### src/rtl/stack_unit.sv
// Hardware stack engine: PUSH/POP/CALL/RET against a single-port data memory
// with a ready handshake. The stack grows downward and SP points at the next free slot.
`timescale 1ns/1ps
module stack_unit #(
  parameter logic [31:0] STACK_TOP   = 32'd1023,
  parameter logic [31:0] STACK_LIMIT = 32'd768
) (
  input  logic        clk,
  input  logic        rst,
  input  logic        start,
  input  logic [2:0]  StackOp,
  input  logic [31:0] PCin,
  input  logic [31:0] regval,
  input  logic [31:0] mem_rdata,
  input  logic        mem_ready,
  output logic        mem_req,
  output logic        mem_we,
  output logic [31:0] mem_addr,
  output logic [31:0] mem_wdata,
  output logic [31:0] LMD,
  output logic [31:0] SP,
  output logic        busy,
  output logic        done,
  output logic        err
);

  localparam logic [2:0] OP_PUSH = 3'b001;
  localparam logic [2:0] OP_POP  = 3'b010;
  localparam logic [2:0] OP_CALL = 3'b011;
  localparam logic [2:0] OP_RET  = 3'b100;

  typedef enum logic [1:0] {
    S_IDLE,
    S_ACCESS,
    S_DONE
  } state_t;

  state_t      r_state;
  state_t      w_state_nxt;
  logic [31:0] r_sp;
  logic [31:0] r_lmd;
  logic [31:0] r_addr;
  logic [31:0] r_wdata;
  logic        r_we;
  logic        r_err;

  logic        w_op_valid;
  logic        w_op_write;
  logic        w_full;
  logic        w_empty;
  logic        w_op_err;
  logic        w_accept;
  logic [31:0] w_wdata;

  // Unsigned 32-bit stack-pointer steps; the range guard lives in w_op_err.
  function automatic logic [31:0] f_sp_dec(input logic [31:0] sp);
    return sp - 32'd1;
  endfunction

  function automatic logic [31:0] f_sp_inc(input logic [31:0] sp);
    return sp + 32'd1;
  endfunction

  always_comb begin
    w_op_valid = (StackOp == OP_PUSH) || (StackOp == OP_POP) ||
                 (StackOp == OP_CALL) || (StackOp == OP_RET);
    w_op_write = (StackOp == OP_PUSH) || (StackOp == OP_CALL);
    w_full     = (r_sp == STACK_LIMIT - 32'd1);
    w_empty    = (r_sp == STACK_TOP);
    w_op_err   = w_op_write ? w_full : w_empty;
    w_accept   = (r_state == S_IDLE) && start && w_op_valid;
    w_wdata    = (StackOp == OP_CALL) ? (PCin + 32'd1) : regval;
  end

  always_comb begin
    w_state_nxt = r_state;
    case (r_state)
      S_IDLE:   if (w_accept) w_state_nxt = w_op_err ? S_DONE : S_ACCESS;
      S_ACCESS: if (mem_ready) w_state_nxt = S_DONE;
      S_DONE:   w_state_nxt = S_IDLE;
      default:  w_state_nxt = S_IDLE;
    endcase
  end

  always_ff @(posedge clk) begin
    if (rst) begin
      r_state <= S_IDLE;
      r_sp    <= STACK_TOP;
      r_lmd   <= 32'd0;
      r_addr  <= 32'd0;
      r_wdata <= 32'd0;
      r_we    <= 1'b0;
      r_err   <= 1'b0;
    end else begin
      r_state <= w_state_nxt;
      if (w_accept) begin
        // Operands are frozen here so the bus stays stable through wait states.
        r_err   <= w_op_err;
        r_we    <= w_op_write;
        r_addr  <= w_op_write ? r_sp : f_sp_inc(r_sp);
        r_wdata <= w_op_write ? w_wdata : 32'd0;
      end
      if ((r_state == S_ACCESS) && mem_ready) begin
        if (r_we) begin
          r_sp <= f_sp_dec(r_sp);
        end else begin
          r_sp  <= f_sp_inc(r_sp);
          r_lmd <= mem_rdata;
        end
      end
    end
  end

  always_comb begin
    mem_req   = (r_state == S_ACCESS);
    mem_we    = mem_req && r_we;
    mem_addr  = r_addr;
    mem_wdata = r_wdata;
    LMD       = r_lmd;
    SP        = r_sp;
    busy      = (r_state != S_IDLE);
    done      = (r_state == S_DONE);
    err       = done && r_err;
  end

endmodule

### config.mk
export PLATFORM = asap7
export DESIGN_NAME = stack_unit
export DESIGN_NICKNAME = d
export VERILOG_FILES = /design/src/rtl/stack_unit.sv
export SDC_FILE = /design/constraint.sdc
export NUM_CORES = 1
export LEC_CHECK = 0
export CAP_MARGIN = 15
export CORE_MARGIN = 1
export CORE_UTILIZATION = 40
export CORNER = BC
export DETAILED_ROUTE_END_ITERATION = 10
export DONT_BUFFER_PORTS = 1
export SLEW_MARGIN = 20
export SYNTH_ARGS = -nofsm -noshare
export SYNTH_HDL_FRONTEND = slang
export SYNTH_SLANG_ARGS = --single-unit
### constraint.sdc
# times in ps, capacitances in fF
create_clock -name clk -period 680 [get_ports clk]
set_input_delay 34 -clock clk [delete_from_list [all_inputs] [get_ports clk]]
set_output_delay 34 -clock clk [all_outputs]
set_load 5 [all_outputs]
### asap7_excerpts/config.mk
# Some lines of asap7/config.mk
# A value set with ?= is a default, which the design's own settings replace.
export DONT_USE_CELLS          = *x1p*_ASAP7* *xp*_ASAP7*
export DONT_USE_CELLS          += SDF* ICG*
export IO_PLACER_H             ?= M4
export IO_PLACER_V             ?= M5
export MIN_ROUTING_LAYER       ?= M2
export MIN_CLK_ROUTING_LAYER   ?= M4
export MAX_ROUTING_LAYER       ?= M7
### asap7_excerpts/tech.lef
# Some lines of asap7/lef/asap7_tech_1x_201209.lef
LAYER M1
  TYPE ROUTING ;
  DIRECTION VERTICAL ;
  PITCH 0.036 ;
  WIDTH 0.018 ;
END M1
LAYER M2
  TYPE ROUTING ;
  DIRECTION HORIZONTAL ;
  WIDTH 0.018 ;
  PITCH 0.045 0.036 ;
END M2
LAYER M3
  TYPE ROUTING ;
  DIRECTION VERTICAL ;
  PITCH 0.036 ;
  WIDTH 0.018 ;
END M3
LAYER M4
  TYPE ROUTING ;
  DIRECTION HORIZONTAL ;
  PITCH 0.048 ;
  WIDTH 0.024 ;
END M4
LAYER M5
  TYPE ROUTING ;
  DIRECTION VERTICAL ;
  PITCH 0.048 ;
  WIDTH 0.024 ;
END M5
LAYER M6
  TYPE ROUTING ;
  DIRECTION HORIZONTAL ;
  PITCH 0.064 ;
  WIDTH 0.032 ;
END M6
LAYER M7
  TYPE ROUTING ;
  DIRECTION VERTICAL ;
  PITCH 0.064 ;
  WIDTH 0.032 ;
  TYPE ROUTING ;
  DIRECTION VERTICAL ;
END M7
# Some lines of asap7/lef/asap7sc7p5t_28_R_1x_220121a.lef
SITE asap7sc7p5t
  CLASS CORE ;
  SIZE 0.054 BY 0.270 ;
END asap7sc7p5t
### asap7_excerpts/setRC.tcl
# Some lines of asap7/setRC.tcl
# Resistance in kohm and capacitance in fF, per um of wire. Final timing uses extracted values instead.
set_layer_rc -layer M2 -resistance 4.62311E-02 -capacitance 1.84542E-01
set_layer_rc -layer M3 -resistance 3.63251E-02 -capacitance 1.53955E-01
set_layer_rc -layer M4 -resistance 2.03083E-02 -capacitance 1.89434E-01
set_layer_rc -layer M5 -resistance 1.93005E-02 -capacitance 1.71593E-01
set_layer_rc -layer M6 -resistance 1.18619E-02 -capacitance 1.76146E-01
set_layer_rc -layer M7 -resistance 1.25311E-02 -capacitance 1.47030E-01
set_wire_rc -signal -resistance 3.23151E-02 -capacitance 1.73323E-01
set_wire_rc -clock -resistance 5.13971E-02 -capacitance 1.44549E-01
### asap7_excerpts/cells.lib
/* Parts of the Liberty data used for synthesis and timing (excerpt, values as in the source). It
   holds, for a selection of cell families, the type with the most instances after synthesis of run
   1. Some cells of the worst setup path after layout of run 1 are included. Some of that path's
   arcs have their delay table, with only the index points near the path's slews and loads. All
   files have the units and conditions of the first. Everything else is left out. */
/* asap7/lib/NLDM/asap7sc7p5t_INVBUF_RVT_FF_nldm_220122.lib.gz */
library (asap7sc7p5t_INVBUF_RVT_FF_nldm_211120) {
  delay_model : table_lookup;
  capacitive_load_unit (1,ff);
  leakage_power_unit : "1pW";
  time_unit : "1ps";
  voltage_unit : "1V";
  nom_temperature : 0;
  nom_voltage : 0.77;
  operating_conditions (PVT_0P77V_0C) {
    process : 1;
    temperature : 0;
    voltage : 0.77;
  }
  lu_table_template (delay_template_7x7_x1) {
    variable_1 : input_net_transition;
    variable_2 : total_output_net_capacitance;
  }
  cell (BUFx2_ASAP7_75t_R) {
    area : 0.0729;
    leakage_power () {
      value : 86.9786;
    }
    pin (Y) {
      direction : output;
      function : "A";
    }
    pin (A) {
      direction : input;
      capacitance : 0.577042;
    }
  }
  cell (BUFx3_ASAP7_75t_R) {
    area : 0.08748;
    pin (Y) {
      direction : output;
      function : "A";
      timing () {
        related_pin : "A";
        timing_sense : positive_unate;
        timing_type : combinational;
        cell_fall (delay_template_7x7_x1) {
          index_1 ("10, 20, 40");
          index_2 ("23.04, 46.08, 92.16");
          values ( \
            "31.9999, 49.9048, 85.5989", \
            "35.091, 52.977, 88.6855", \
            "40.0614, 57.9568, 93.6266" \
          );
        }
      }
    }
    pin (A) {
      direction : input;
      capacitance : 0.693513;
    }
  }
  cell (INVx1_ASAP7_75t_R) {
    area : 0.04374;
    leakage_power () {
      value : 32.6162;
    }
    pin (Y) {
      direction : output;
      function : "!A";
    }
    pin (A) {
      direction : input;
      capacitance : 0.683716;
    }
  }
}
/* asap7/lib/NLDM/asap7sc7p5t_OA_RVT_FF_nldm_211120.lib.gz */
library (asap7sc7p5t_OA_RVT_FF_nldm_211120) {
  lu_table_template (delay_template_7x7_x1) {
    variable_1 : input_net_transition;
    variable_2 : total_output_net_capacitance;
  }
  cell (OA211x2_ASAP7_75t_R) {
    area : 0.11664;
    leakage_power () {
      value : 109.87;
    }
    pin (Y) {
      direction : output;
      function : "(A1 * B * C) + (A2 * B * C)";
      timing () {
        related_pin : "A2";
        timing_sense : positive_unate;
        timing_type : combinational;
        cell_rise (delay_template_7x7_x1) {
          index_1 ("160, 320");
          index_2 ("1.44, 2.88, 5.76");
          values ( \
            "39.4536, 42.5448, 47.4759", \
            "46.9793, 50.5688, 55.9108" \
          );
        }
      }
    }
    pin (A1) {
      direction : input;
      capacitance : 0.541166;
    }
    pin (A2) {
      direction : input;
      capacitance : 0.570419;
    }
    pin (B) {
      direction : input;
      capacitance : 0.437017;
    }
    pin (C) {
      direction : input;
      capacitance : 0.447261;
    }
  }
}
/* asap7/lib/NLDM/asap7sc7p5t_SIMPLE_RVT_FF_nldm_211120.lib.gz */
library (asap7sc7p5t_SIMPLE_RVT_FF_nldm_250407) {
  lu_table_template (delay_template_7x7) {
    variable_1 : input_net_transition;
    variable_2 : total_output_net_capacitance;
  }
  cell (NAND2x1_ASAP7_75t_R) {
    area : 0.08748;
    pin (Y) {
      direction : output;
      function : "(!A) + (!B)";
      timing () {
        related_pin : "A";
        timing_sense : negative_unate;
        timing_type : combinational;
        cell_rise (delay_template_7x7) {
          index_1 ("40, 80, 160");
          index_2 ("11.52, 23.04, 46.08");
          values ( \
            "48.736, 79.0879, 139.679", \
            "62.784, 93.2773, 153.858", \
            "84.8613, 121.191, 182.38" \
          );
        }
      }
    }
    pin (A) {
      direction : input;
      capacitance : 1.07898;
    }
    pin (B) {
      direction : input;
      capacitance : 1.08055;
    }
  }
}
/* asap7/lib/NLDM/asap7sc7p5t_SEQ_RVT_FF_nldm_220123.lib */
library (asap7sc7p5t_SEQ_RVT_FF_nldm_220123) {
  lu_table_template (delay_template_7x7) {
    variable_1 : input_net_transition;
    variable_2 : total_output_net_capacitance;
  }
  cell (DFFHQNx1_ASAP7_75t_R) {
    area : 0.2916;
    leakage_power () {
      value : 150.698;
    }
    pin (QN) {
      direction : output;
      function : "IQN";
      timing () {
        related_pin : "CLK";
        timing_sense : non_unate;
        timing_type : rising_edge;
        cell_fall (delay_template_7x7) {
          index_1 ("10, 20");
          index_2 ("1.44, 2.88, 5.76");
          values ( \
            "37.3171, 43.095, 51.954", \
            "40.0331, 45.8049, 54.6668" \
          );
        }
      }
    }
    pin (CLK) {
      direction : input;
      capacitance : 0.52201;
    }
    pin (D) {
      direction : input;
      capacitance : 0.62135;
    }
    ff (IQN,IQNN) {
      clocked_on : "CLK";
      next_state : "!D";
    }
  }
}
======== Use of the excerpt's cells after synthesis of run 1 ========
instances and area
  cell              number  area of all instances (sq um)
  INVx1             141     6.167
  DFFHQNx1          132     38.491
  BUFx2             84      6.124
  OA211x2           83      9.681
  NAND2x1           43      3.762
  BUFx3             1       0.087
  other types (29)  500     55.389
  total             984     119.702

======== Slew, load and delay along the final worst setup path of run 1 ========
Extracted parasitics: loads include the wires, and delays are computed at the effective capacitance, not at the whole load.
launch
  path kind ............................... register -> register
  clock arrival at the launching flip-flop .. 62.4 ps
arcs
  cell      pins       edge in and out  input wire delay (ps)  slew at the input (ps)  fanout  load (fF)  arc delay (ps)
  DFFHQNx1  CLK -> QN  rise -> fall     0.0                    12.7                    2       1.46       38.1
  BUFx3     A -> Y     fall -> fall     0.1                    17.4                    55      47.14      28.2
  NAND2x1   A -> Y     fall -> rise     44.0                   158.0                   37      31.30      140.4
  OA211x2   A2 -> Y    rise -> rise     5.1                    216.8                   1       0.87       40.8
  BUFx2     A -> Y     rise -> rise     0.1                    13.3                    1       0.85       14.3
at the end point
  data arrival time ....................... 373.5 ps
  required time ........................... 735.4 ps
  setup slack ............................. 361.9 ps

==> run metrics, run 1 <==
CTS H-tree depth=4; syn_nets=~1100; post-CTS repair timing setup buffer count=0; area of the die=372.4 sq um; total of endpoints with negative setup slack in the final report=0; final HPWL from detailed placement=between 2000 and 2500 um; antenna diode count=0; Remaining Overflow, GRT=0; Max transition margin=around 32%; Worst-path clk slew=around 13 ps; total count of max-transition violations in the final report=0; flops & latches, synth=132; cell count after synthesis=984; CTS sink cnt=around 130; share of the synthesized area in the top cell type=around 32%; maximum buffer depth of the clock tree=2; Worst-Margin Slew=217.0 ps; post-route clock skew=between 5 and 6 ps; number of buffers inserted during clock tree synthesis=17; class of the worst hold path=input port to register; unrepaired setup endpoints after global routing=no; Critical Path Sink Type=register; maximum operating frequency=3144 MHz; weighted congestion reported at the end of routability-driven placement=0.5520; synthesized area=~120 sq um; most repeated cell in the gate-level netlist after synthesis=INVx1_ASAP7_75t_R; number of violations of the max-capacitance limit=0; antenna violation net count after detailed routing=0; biggest fanout along the worst timing path=55; most area-hungry cell type in the Yosys netlist=DFFHQNx1_ASAP7_75t_R; total power per unit cell area=~7000 mW/mm^2; vias in the first global route=between 8000 and 9000; TritonCTS clock tree=done; share of cells above drive strength 1=between 30 and 40%; arrival time of the worst setup path=373 ps; clock root buffer=BUFx4_ASAP7_75t_R; list of most frequent post-synthesis cells=INVx1_ASAP7_75t_R (141), DFFHQNx1_ASAP7_75t_R (132), BUFx2_ASAP7_75t_R (84); Reg2Reg Setup Slack=around 360 ps; ports placed on the boundary=around 240; post-route core utilization=about 46%; outcome=finished, final reports clean; critical path start-end classification=register to register; Vias per Instance=8.094; starting density of the core=40.85%; cell types occupying the most area after synthesis=DFFHQNx1_ASAP7_75t_R (32%), OA211x2_ASAP7_75t_R (8.1%), XNOR2x2_ASAP7_75t_R (6.4%), AO21x1_ASAP7_75t_R (5.8%), INVx1_ASAP7_75t_R (5.2%); Yosys warning total=1; CP Data Required Time=about 740 ps; kind of launch point of the worst setup path=register; Detailed Route Iter0 Violations=300; total number of nets in the final design=~1200; Global Route Usage Sum=between 10% and 20%; synthesis-to-layout area growth=12.05%; Setup TNS=0 ps; total number of placement rows=63; final WL=around 3200 um; Worst Reg2Reg Path Length in Cells=4; Cell variety after synth=35; first-pass GRT wire length=approximately 4700 um; post-synthesis async set-or-reset flop share=0%; maximum number of pins on one net before global-route repair=between 60 and 70; shortest clock period the worst path allows after layout=~320 ps; clock latency on the worst-skew pair=between 60 and 70 ps; Port Buffer Count=0; core region area=293.0 sq um; peak supply drop=2.241 mV; proportion of synthesized chip area in sequential cells=around 32%; number of fill cells=1434; die boundary width=between 15 and 20 um; most instantiated flip-flop cell in the synthesis netlist=DFFHQNx1_ASAP7_75t_R; average cell area after synthesis=0.1216 sq um; total count of hold-check failures in the final report=0; Residual DRC=0; vias after detailed routing=approximately 9700; Hold Path Depth=3; vertical die dimension=19.30 um; wire length per cell after detailed routing=between 2 and 3 um; period utilisation layout=between 40% and 50%; number of search-and-repair iterations in the first detailed-routing pass=4; Lkg Pwr=88.36 nW
area by class of cell:
| class | instances | area (sq um) | share of cell area [%] |
|---|---|---|---|
| tap | 126 | 3.674 | 2.739 |
| timing repair buffer | 142 | 10.41 | 7.762 |
| clock inverter | 11 | 2.274 | 1.696 |
| inverter | 141 | 6.182 | 4.609 |
| sequential | 132 | 38.49 | 28.70 |
| multi-input combinational | 624 | 68.54 | 51.10 |
| clock buffer | 21 | 4.549 | 3.392 |
logic make-up after synthesis:
logic type             share of synthesized area, %
flip-flops                                    32.16
AO/OA/AOI/OAI                                 26.48
AND/OR/NAND/NOR                               21.51
XOR/XNOR                                      9.269
buffers and inverters                         10.58
power by group:
part,total [mW],switching (mW),internal (mW)
Combinational,0.238,0.136,0.102
Clock,0.353,0.149,0.204
Sequential,0.348,0.0134,0.335
metrics by stage:
| step | instances | worst slack, ps | instance area (sq um) | hold WS (ps) | power [mW] |
|---|---|---|---|---|---|
| floorplan | 984 | 428.6 | 119.7 | 39.02 | 0.5595 |
| global placement | 1027 | 383.6 | 117.2 | 38.14 | 0.5733 |
| detailed placement | 1027 | 382.3 | 117.2 | 38.22 | 0.5735 |
| CTS | 1168 | 380.4 | 132.0 | 0.1401 | 0.9390 |
| global route | 1197 | 369.5 | 134.1 | 0.2441 | 0.9632 |
| finish | 1197 | 361.9 | 134.1 | 3.832 | 0.9393 |
placed cells by master (no fill, tap or decap), types with 12 or more instances in the layout:
master / instances
AND2x2_ASAP7_75t_R: 40
AND3x1_ASAP7_75t_R: 41
AND4x1_ASAP7_75t_R: 31
AO21x1_ASAP7_75t_R: 80
AO221x1_ASAP7_75t_R: 30
AO32x1_ASAP7_75t_R: 12
AOI21x1_ASAP7_75t_R: 12
BUFx10_ASAP7_75t_R: 16
BUFx2_ASAP7_75t_R: 139
DFFHQNx1_ASAP7_75t_R: 132
INVx1_ASAP7_75t_R: 140
NAND2x1_ASAP7_75t_R: 43
NOR2x1_ASAP7_75t_R: 27
OA211x2_ASAP7_75t_R: 83
OA21x2_ASAP7_75t_R: 36
OR2x2_ASAP7_75t_R: 14
OR3x1_ASAP7_75t_R: 30
OR4x1_ASAP7_75t_R: 19
XNOR2x2_ASAP7_75t_R: 48
XOR2x2_ASAP7_75t_R: 19
layer usage:
| layer | wire (um) | part of all wire, % | GRT usage [%] |
|---|---|---|---|
| M5 | 205 | 6.3 | 3.749 |
| M2 | 1177 | 36 | 22.49 |
| M3 | 1428 | 44 | 18.72 |
| M7 | 0 | 0 | 0 |
| M6 | 0 | 0 | 0 |
| M4 | 437 | 13 | 4.863 |
flip-flops by register name (all words and copies together), names as in the netlist:
signal     flops
r_err          1
LMD           32
r_we           1
mem_wdata     32
r_state        2
SP            32
mem_addr      32
path summary, 6_finish.rpt:
check / startpoint / to
worst max register to register: r_we$_SDFFE_PP0P_ / LMD[29]$_SDFFE_PP0P_
worst min-delay path: mem_rdata[16] / LMD[16]$_SDFFE_PP0P_
worst min register to register: mem_addr[14]$_SDFFE_PP0P_ / mem_addr[14]$_SDFFE_PP0P_
worst max-delay path: r_we$_SDFFE_PP0P_ / LMD[29]$_SDFFE_PP0P_
critical path, cell delays in order, from the launching register on:
cell                  delay (ps)
DFFHQNx1_ASAP7_75t_R          38
BUFx3_ASAP7_75t_R             28
NAND2x1_ASAP7_75t_R          140
OA211x2_ASAP7_75t_R           41
BUFx2_ASAP7_75t_R             14
timing repair:
action | CTS | global route
resized for setup | 0 | 0
hold buffers | 109 | 29
endpoints found under the hold margin | 86 | 29
No activity file was read; power rests on OpenSTA's default activity.
==> run 2, diff against run 1 <==
- clock period: 680 -> 320 ps (I/O delays scaled with it)
==> run metrics, run 2 (synthesis gave the netlist of run 1 again) <==
maximum number of pins on one net before global-route repair=56 (-18%); maximum operating frequency=3469 MHz (+10%); die boundary width=19.30 um (unchanged); count of cells resized by post-cts repair=0 (unchanged); final WL=3406 um (+4.8%); Port Buffer Count=0 (unchanged); hold-fix buffer count after cts=218 (+100%); TritonCTS clock tree=done; Max transition margin=56.80% (+25 points); period utilisation layout=90.07% (+43 points); peak per-stage delay on the critical path=61 ps (-79 ps); worst reg2reg path startpoint=SP[2]$_SDFFE_PP1P_; worst-case setup slack after placement=34.51 ps (-347.7 ps); arrival time of the worst setup path=348 ps (-25 ps); dpl cell area=119.5 sq um (+1.9%); Residual DRC=0 (unchanged); number of buffers inserted during clock tree synthesis=17 (unchanged); cell repeated most along the worst path=OR4x2_ASAP7_75t_R; total of endpoints with negative setup slack in the final report=0 (unchanged); class of the worst hold path=input port to register; synthesis-to-layout area growth=19.14%; total count of hold-check failures in the final report=0 (unchanged); M3 usage=20.54% (+1.8 points); worst hold-check slack=4.183 ps (+0.3511 ps); Remaining Overflow, GRT=0 (unchanged); total number of placement rows=63 (unchanged); Worst Reg2Reg Path Length in Cells=6 (+2); kind of launch point of the worst setup path=register; peak supply drop=4.663 mV (+110%); Detailed Route Iter0 Violations=362 (+21%); vertical die dimension=19.30 um (unchanged); antenna violation net count after detailed routing=0 (unchanged); most frequent standard cell in the layout excluding fill and tap cells=BUFx2_ASAP7_75t_R; CTS H-tree depth=4 (unchanged); Setup TNS=0 ps (unchanged); antenna diode count=0 (unchanged); number of search-and-repair iterations in the first detailed-routing pass=4 (unchanged); core region area=293.0 sq um (unchanged); Hold Path Depth=4 (+1); vias after detailed routing=10190 (+5.1%); launch instance of the worst min-delay path=regval[23]; first-pass GRT wire length=5014 um (+7.0%); weighted congestion reported at the end of routability-driven placement=0.5541 (+0.38%); total count of max-transition violations in the final report=0 (unchanged); Worst-path clk slew=14 ps (about the same); Reg2Reg Setup Slack=32 ps (-330 ps); final HPWL from detailed placement=2299 um (+5.8%); cell area after layout=142.6 sq um (+6.3%); least setup slack across all paths after layout=31.77 ps (-330.2 ps); CTS sink cnt=132 (unchanged); starting density of the core=40.85% (unchanged); CP max stage cell=OR4x2_ASAP7_75t_R; total number of nets in the final design=1267 (+9.1%); ports placed on the boundary=236 (unchanged); Global Route Usage Sum=10.79% (+0.68 points); power after layout=2.061 mW (+120%); commonest cells after routing, fill and taps aside=BUFx2_ASAP7_75t_R (221), INVx1_ASAP7_75t_R (140), DFFHQNx1_ASAP7_75t_R (132); Worst-Margin Slew=138.2 ps (-78.76 ps); cell breakdown of the critical path=OR5x2 -> OR4x2 -> OR4x2 -> OA211x2 -> AO221x1 -> OA21x2; number of violations of the max-capacitance limit=0 (unchanged); vias in the first global route=9082 (+7.9%); Worst R2R End=SP[19]$_SDFFE_PP0P_; total power per unit cell area=14450 mW/mm^2 (+110%); Min-Delay Endpoint=mem_wdata[23]$_SDFFE_PP0P_; CP Data Required Time=380 ps (-355 ps); wire length per cell after detailed routing=2.614 um (-3.7%); share of cells above drive strength 1=44.86% (+5.5 points); Critical Path Sink Type=register; critical path start-end classification=register to register; outcome=finished, final reports clean; unrepaired setup endpoints after global routing=no; clock root buffer=BUFx4_ASAP7_75t_R; busiest metal layer after global routing=M2; Vias per Instance=7.817 (-3.4%); maximum buffer depth of the clock tree=2 (unchanged); post-CTS repair timing setup buffer count=0 (unchanged); clock latency on the worst-skew pair=65 ps (about the same); post-route clock skew=5.740 ps (+0.2492 ps); shortest clock period the worst path allows after layout=288.2 ps (-29.85 ps); biggest fanout along the worst timing path=23 (-58%); routing usage on M2=24.82% (+2.3 points); Lkg Pwr=95.88 nW (+8.5%); area of the die=372.4 sq um (unchanged); M4 usage=4.107% (-0.76 points)
## run 2: layout make-up
class / instances / area (sq um)
Clock inverter: 12 / 2.537
Timing Repair Buffer: 248 / 18.71
Multi-Input combinational cell: 624 / 68.54
Tap cell: 126 / 3.674
Inverter: 141 / 6.182
Fill cell: 1395 / 150.4
Clock buffer: 20 / 4.476
Sequential cell: 132 / 38.49
## run 2: per-stage QoR
step	utilization, %	instances
6_report	48.67	1303
5_1_grt	48.67	1303
4_1_cts	48.59	1300
3_5_place_dp	40.78	1050
3_3_place_gp	40.78	1050
2_1_floorplan	-	984
## run 2: power breakdown
part / internal, mW / leakage [nW] / switching, mW
registers: 0.711 / 21.2 / 0.0250
logic: 0.249 / 69.1 / 0.308
clock network: 0.436 / 5.59 / 0.332
total: 1.40 / 95.9 / 0.665
## run 2: critical path: cells and delay by family (launching register included)
kind               cells  cell delay (ps)
and+or+nand+nor        3              162
AOI/OAI and AO/OA      3               66
DFF                    1               51
## run 2: metal layers
layer | share of wire (%) | wire, um
M4 | 13 | 437
M7 | 0 | 0
M3 | 45 | 1516
M6 | 0 | 0
M2 | 37 | 1258
M5 | 5.7 | 194
## run 2: worst max path at each step
stage / from / to / slack, ps / cells after the start
2_1_floorplan: SP[2]$_SDFFE_PP1P_ / mem_addr[31]$_SDFFE_PP0P_ / 69 / 7
3_3_place_gp: SP[2]$_SDFFE_PP1P_ / SP[19]$_SDFFE_PP0P_ / 35 / 6
3_5_place_dp: SP[2]$_SDFFE_PP1P_ / SP[19]$_SDFFE_PP0P_ / 35 / 6
4_1_cts: SP[2]$_SDFFE_PP1P_ / SP[19]$_SDFFE_PP0P_ / 34 / 6
5_1_grt: SP[2]$_SDFFE_PP1P_ / mem_addr[26]$_SDFFE_PP0P_ / 26 / 7
6_report: SP[2]$_SDFFE_PP1P_ / SP[19]$_SDFFE_PP0P_ / 32 / 6
==> run 3, diff against run 2 <==
- CTS_BUF_LIST: default -> BUFx4_ASAP7_75t_R
- clock period: 320 -> 264 ps (I/O delays scaled with it)
==> run metrics, run 3 (synthesis gave the netlist of run 1 again) <==
worst-case setup slack after placement=17.48 ps (-17.04 ps); Lkg Pwr=95.92 nW (about the same); number of buffers inserted during clock tree synthesis=17 (unchanged); number of violations of the max-capacitance limit=0 (unchanged); critical path start-end classification=register to register; vertical die dimension=19.30 um (unchanged); maximum operating frequency=3943 MHz (+14%); clock group share of total power=27.1% (-10 points); CP Data Required Time=309 ps (-71 ps); switching part of the total=36.37% (+4.1 points); switching power of the nets=0.7839 mW (+18%); peak supply drop=4.881 mV (+4.7%); synthesis-to-layout area growth=18.60%; Vias per Instance=7.771 (-0.58%); period utilisation layout=96.07% (+6.0 points); peak per-stage delay on the critical path=44 ps (-18 ps); worst hold-check slack=4.342 ps (+0.1593 ps); area of the die=372.4 sq um (unchanged); final HPWL from detailed placement=2334 um (+1.5%); kind of launch point of the worst setup path=register; CTS sink cnt=132 (unchanged); maximum buffer depth of the clock tree=2 (unchanged); clock root buffer=BUFx4_ASAP7_75t_R; antenna violation net count after detailed routing=0 (unchanged); core region area=293.0 sq um (unchanged); total count of hold-check failures in the final report=0 (unchanged); total number of placement rows=63 (unchanged); TritonCTS clock tree=done; shortest clock period the worst path allows after layout=253.6 ps (-34.60 ps); vias in the first global route=9296 (+2.4%); total count of max-transition violations in the final report=0 (unchanged); Residual DRC=0 (unchanged); maximum number of pins on one net before global-route repair=56 (unchanged); outcome=finished, final reports clean; weighted congestion reported at the end of routability-driven placement=0.5799 (+4.7%); ports placed on the boundary=236 (unchanged); Port Buffer Count=0 (unchanged); class of the worst hold path=input port to register; total number of nets in the final design=1287 (+1.6%); least setup slack across all paths after layout=10.37 ps (-21.40 ps); arrival time of the worst setup path=299 ps (-50 ps); post-route clock skew=5.669 ps (-0.07044 ps); clock latency on the worst-skew pair=60 ps (-5 ps); cell breakdown of the critical path=OR5x2 -> OR4x2 -> BUFx3 -> OR4x1 -> XNOR2x1 -> OR2x2 -> AOI21x1; final WL=3466 um (+1.8%); Remaining Overflow, GRT=0 (unchanged); unrepaired setup endpoints after global routing=no; wire length per cell after detailed routing=2.620 um (+0.22%); Max transition margin=57.56% (+0.75 points); part of the power in combinational logic=31.9% (+4.9 points); vias after detailed routing=10280 (+0.94%); Worst-Margin Slew=135.8 ps (-2.411 ps); CP max stage cell=DFFHQNx1_ASAP7_75t_R; antenna diode count=0 (unchanged); Setup TNS=0 ps (unchanged); biggest fanout along the worst timing path=8 (-65%); Critical Path Sink Type=register; Global Route Usage Sum=11.01% (+0.23 points); Detailed Route Iter0 Violations=386 (+6.6%); relative contribution of sequential cells to total power=41.0% (+5.3 points); commonest cells after routing, fill and taps aside=BUFx2_ASAP7_75t_R (220), INVx1_ASAP7_75t_R (140), DFFHQNx1_ASAP7_75t_R (132); CTS H-tree depth=4 (unchanged); total power per unit cell area=15180 mW/mm^2 (+5.1%); most frequent standard cell in the layout excluding fill and tap cells=BUFx2_ASAP7_75t_R; number of search-and-repair iterations in the first detailed-routing pass=4 (unchanged); share of cells above drive strength 1=45.78% (+0.92 points); starting density of the core=40.85% (unchanged); die boundary width=19.30 um (unchanged); internal power=1.372 mW (-1.7%); total of endpoints with negative setup slack in the final report=0 (unchanged); Reg2Reg Setup Slack=10 ps (-21 ps); count of cells resized by post-cts repair=0 (unchanged); Worst-path clk slew=25 ps (+11 ps); first-pass GRT wire length=5127 um (+2.3%)
[run 3: cell types whose count changed in the layout (fill, tap and decap cells not counted)]
cell / previous run / this run
BUFx6f_ASAP7_75t_R: 4 / 6
BUFx2_ASAP7_75t_R: 221 / 220
BUFx24_ASAP7_75t_R: 2 / 0
BUFx3_ASAP7_75t_R: 23 / 42
BUFx12_ASAP7_75t_R: 1 / 0
BUFx4_ASAP7_75t_R: 1 / 17
INVx4_ASAP7_75t_R: 0 / 2
CKINVDCx6p67_ASAP7_75t_R: 4 / 3
CKINVDCx5p33_ASAP7_75t_R: 1 / 2
INVx5_ASAP7_75t_R: 1 / 3
INVx3_ASAP7_75t_R: 1 / 0
INVx2_ASAP7_75t_R: 1 / 2
BUFx10_ASAP7_75t_R: 16 / 0
INVx6_ASAP7_75t_R: 3 / 2
[run 3: cell type report]
| type | count | area (sq um) |
|---|---|---|
| fill | 1439 | 151.0 |
| multi-input combinational | 624 | 68.54 |
| sequential | 132 | 38.49 |
| timing repair buffer | 268 | 20.59 |
| inverter | 141 | 6.182 |
| tap | 126 | 3.674 |
| clock inverter | 15 | 2.756 |
| clock buffer | 17 | 1.735 |
[run 3: through the flow]
| stage | power [mW] | std cells | util (%) | cell area, sq um |
|---|---|---|---|---|
| floorplan | 1.441 | 984 | - | 119.7 |
| global placement | 1.500 | 1071 | 41.44 | 121.4 |
| detailed placement | 1.500 | 1071 | 41.44 | 121.4 |
| CTS | 2.158 | 1323 | 48.45 | 142.0 |
| global route | 2.212 | 1323 | 48.45 | 142.0 |
| finish | 2.156 | 1323 | 48.45 | 142.0 |
[run 3: path summary, 6_finish.rpt]
check	from	endpoint	depth (start not counted)
setup / recovery	SP[2]$_SDFFE_PP1P_	SP[26]$_SDFFE_PP0P_	7
setup reg to reg	SP[2]$_SDFFE_PP1P_	SP[26]$_SDFFE_PP0P_	7
hold reg to reg	mem_addr[14]$_SDFFE_PP0P_	mem_addr[14]$_SDFFE_PP0P_	1
hold / removal	regval[29]	mem_wdata[29]$_SDFFE_PP0P_	4
[run 3: critical path, delay by kind of cell (launching register included)]
kind | cells | cell delay [ps]
flip-flops | 1 | 44
AND/OR/NAND/NOR | 4 | 140
buffers and inverters | 1 | 23
AO/OA/AOI/OAI | 1 | 8
XOR/XNOR | 1 | 21
[run 3: timing repair]
action	4_1_cts	5_1_grt
endpoints found under the hold margin	89	0
hold buffers	220	0
endpoints found under the setup margin	0	0
setup buffers	0	0
[run 3: power groups by stage]
stage	sequential, mW	clock, mW	combinational, mW
2_1_floorplan	0.910	0	0.531
3_3_place_gp	0.914	0	0.586
3_5_place_dp	0.914	0	0.586
4_1_cts	0.883	0.590	0.685
5_1_grt	0.886	0.611	0.714
6_report	0.884	0.584	0.688
[run 3: metal layers]
layer,track usage [%],wire length (um)
M7,0,0
M6,0,0
M5,3.571,199
M4,4.384,434
M3,20.98,1552
M2,25.09,1279
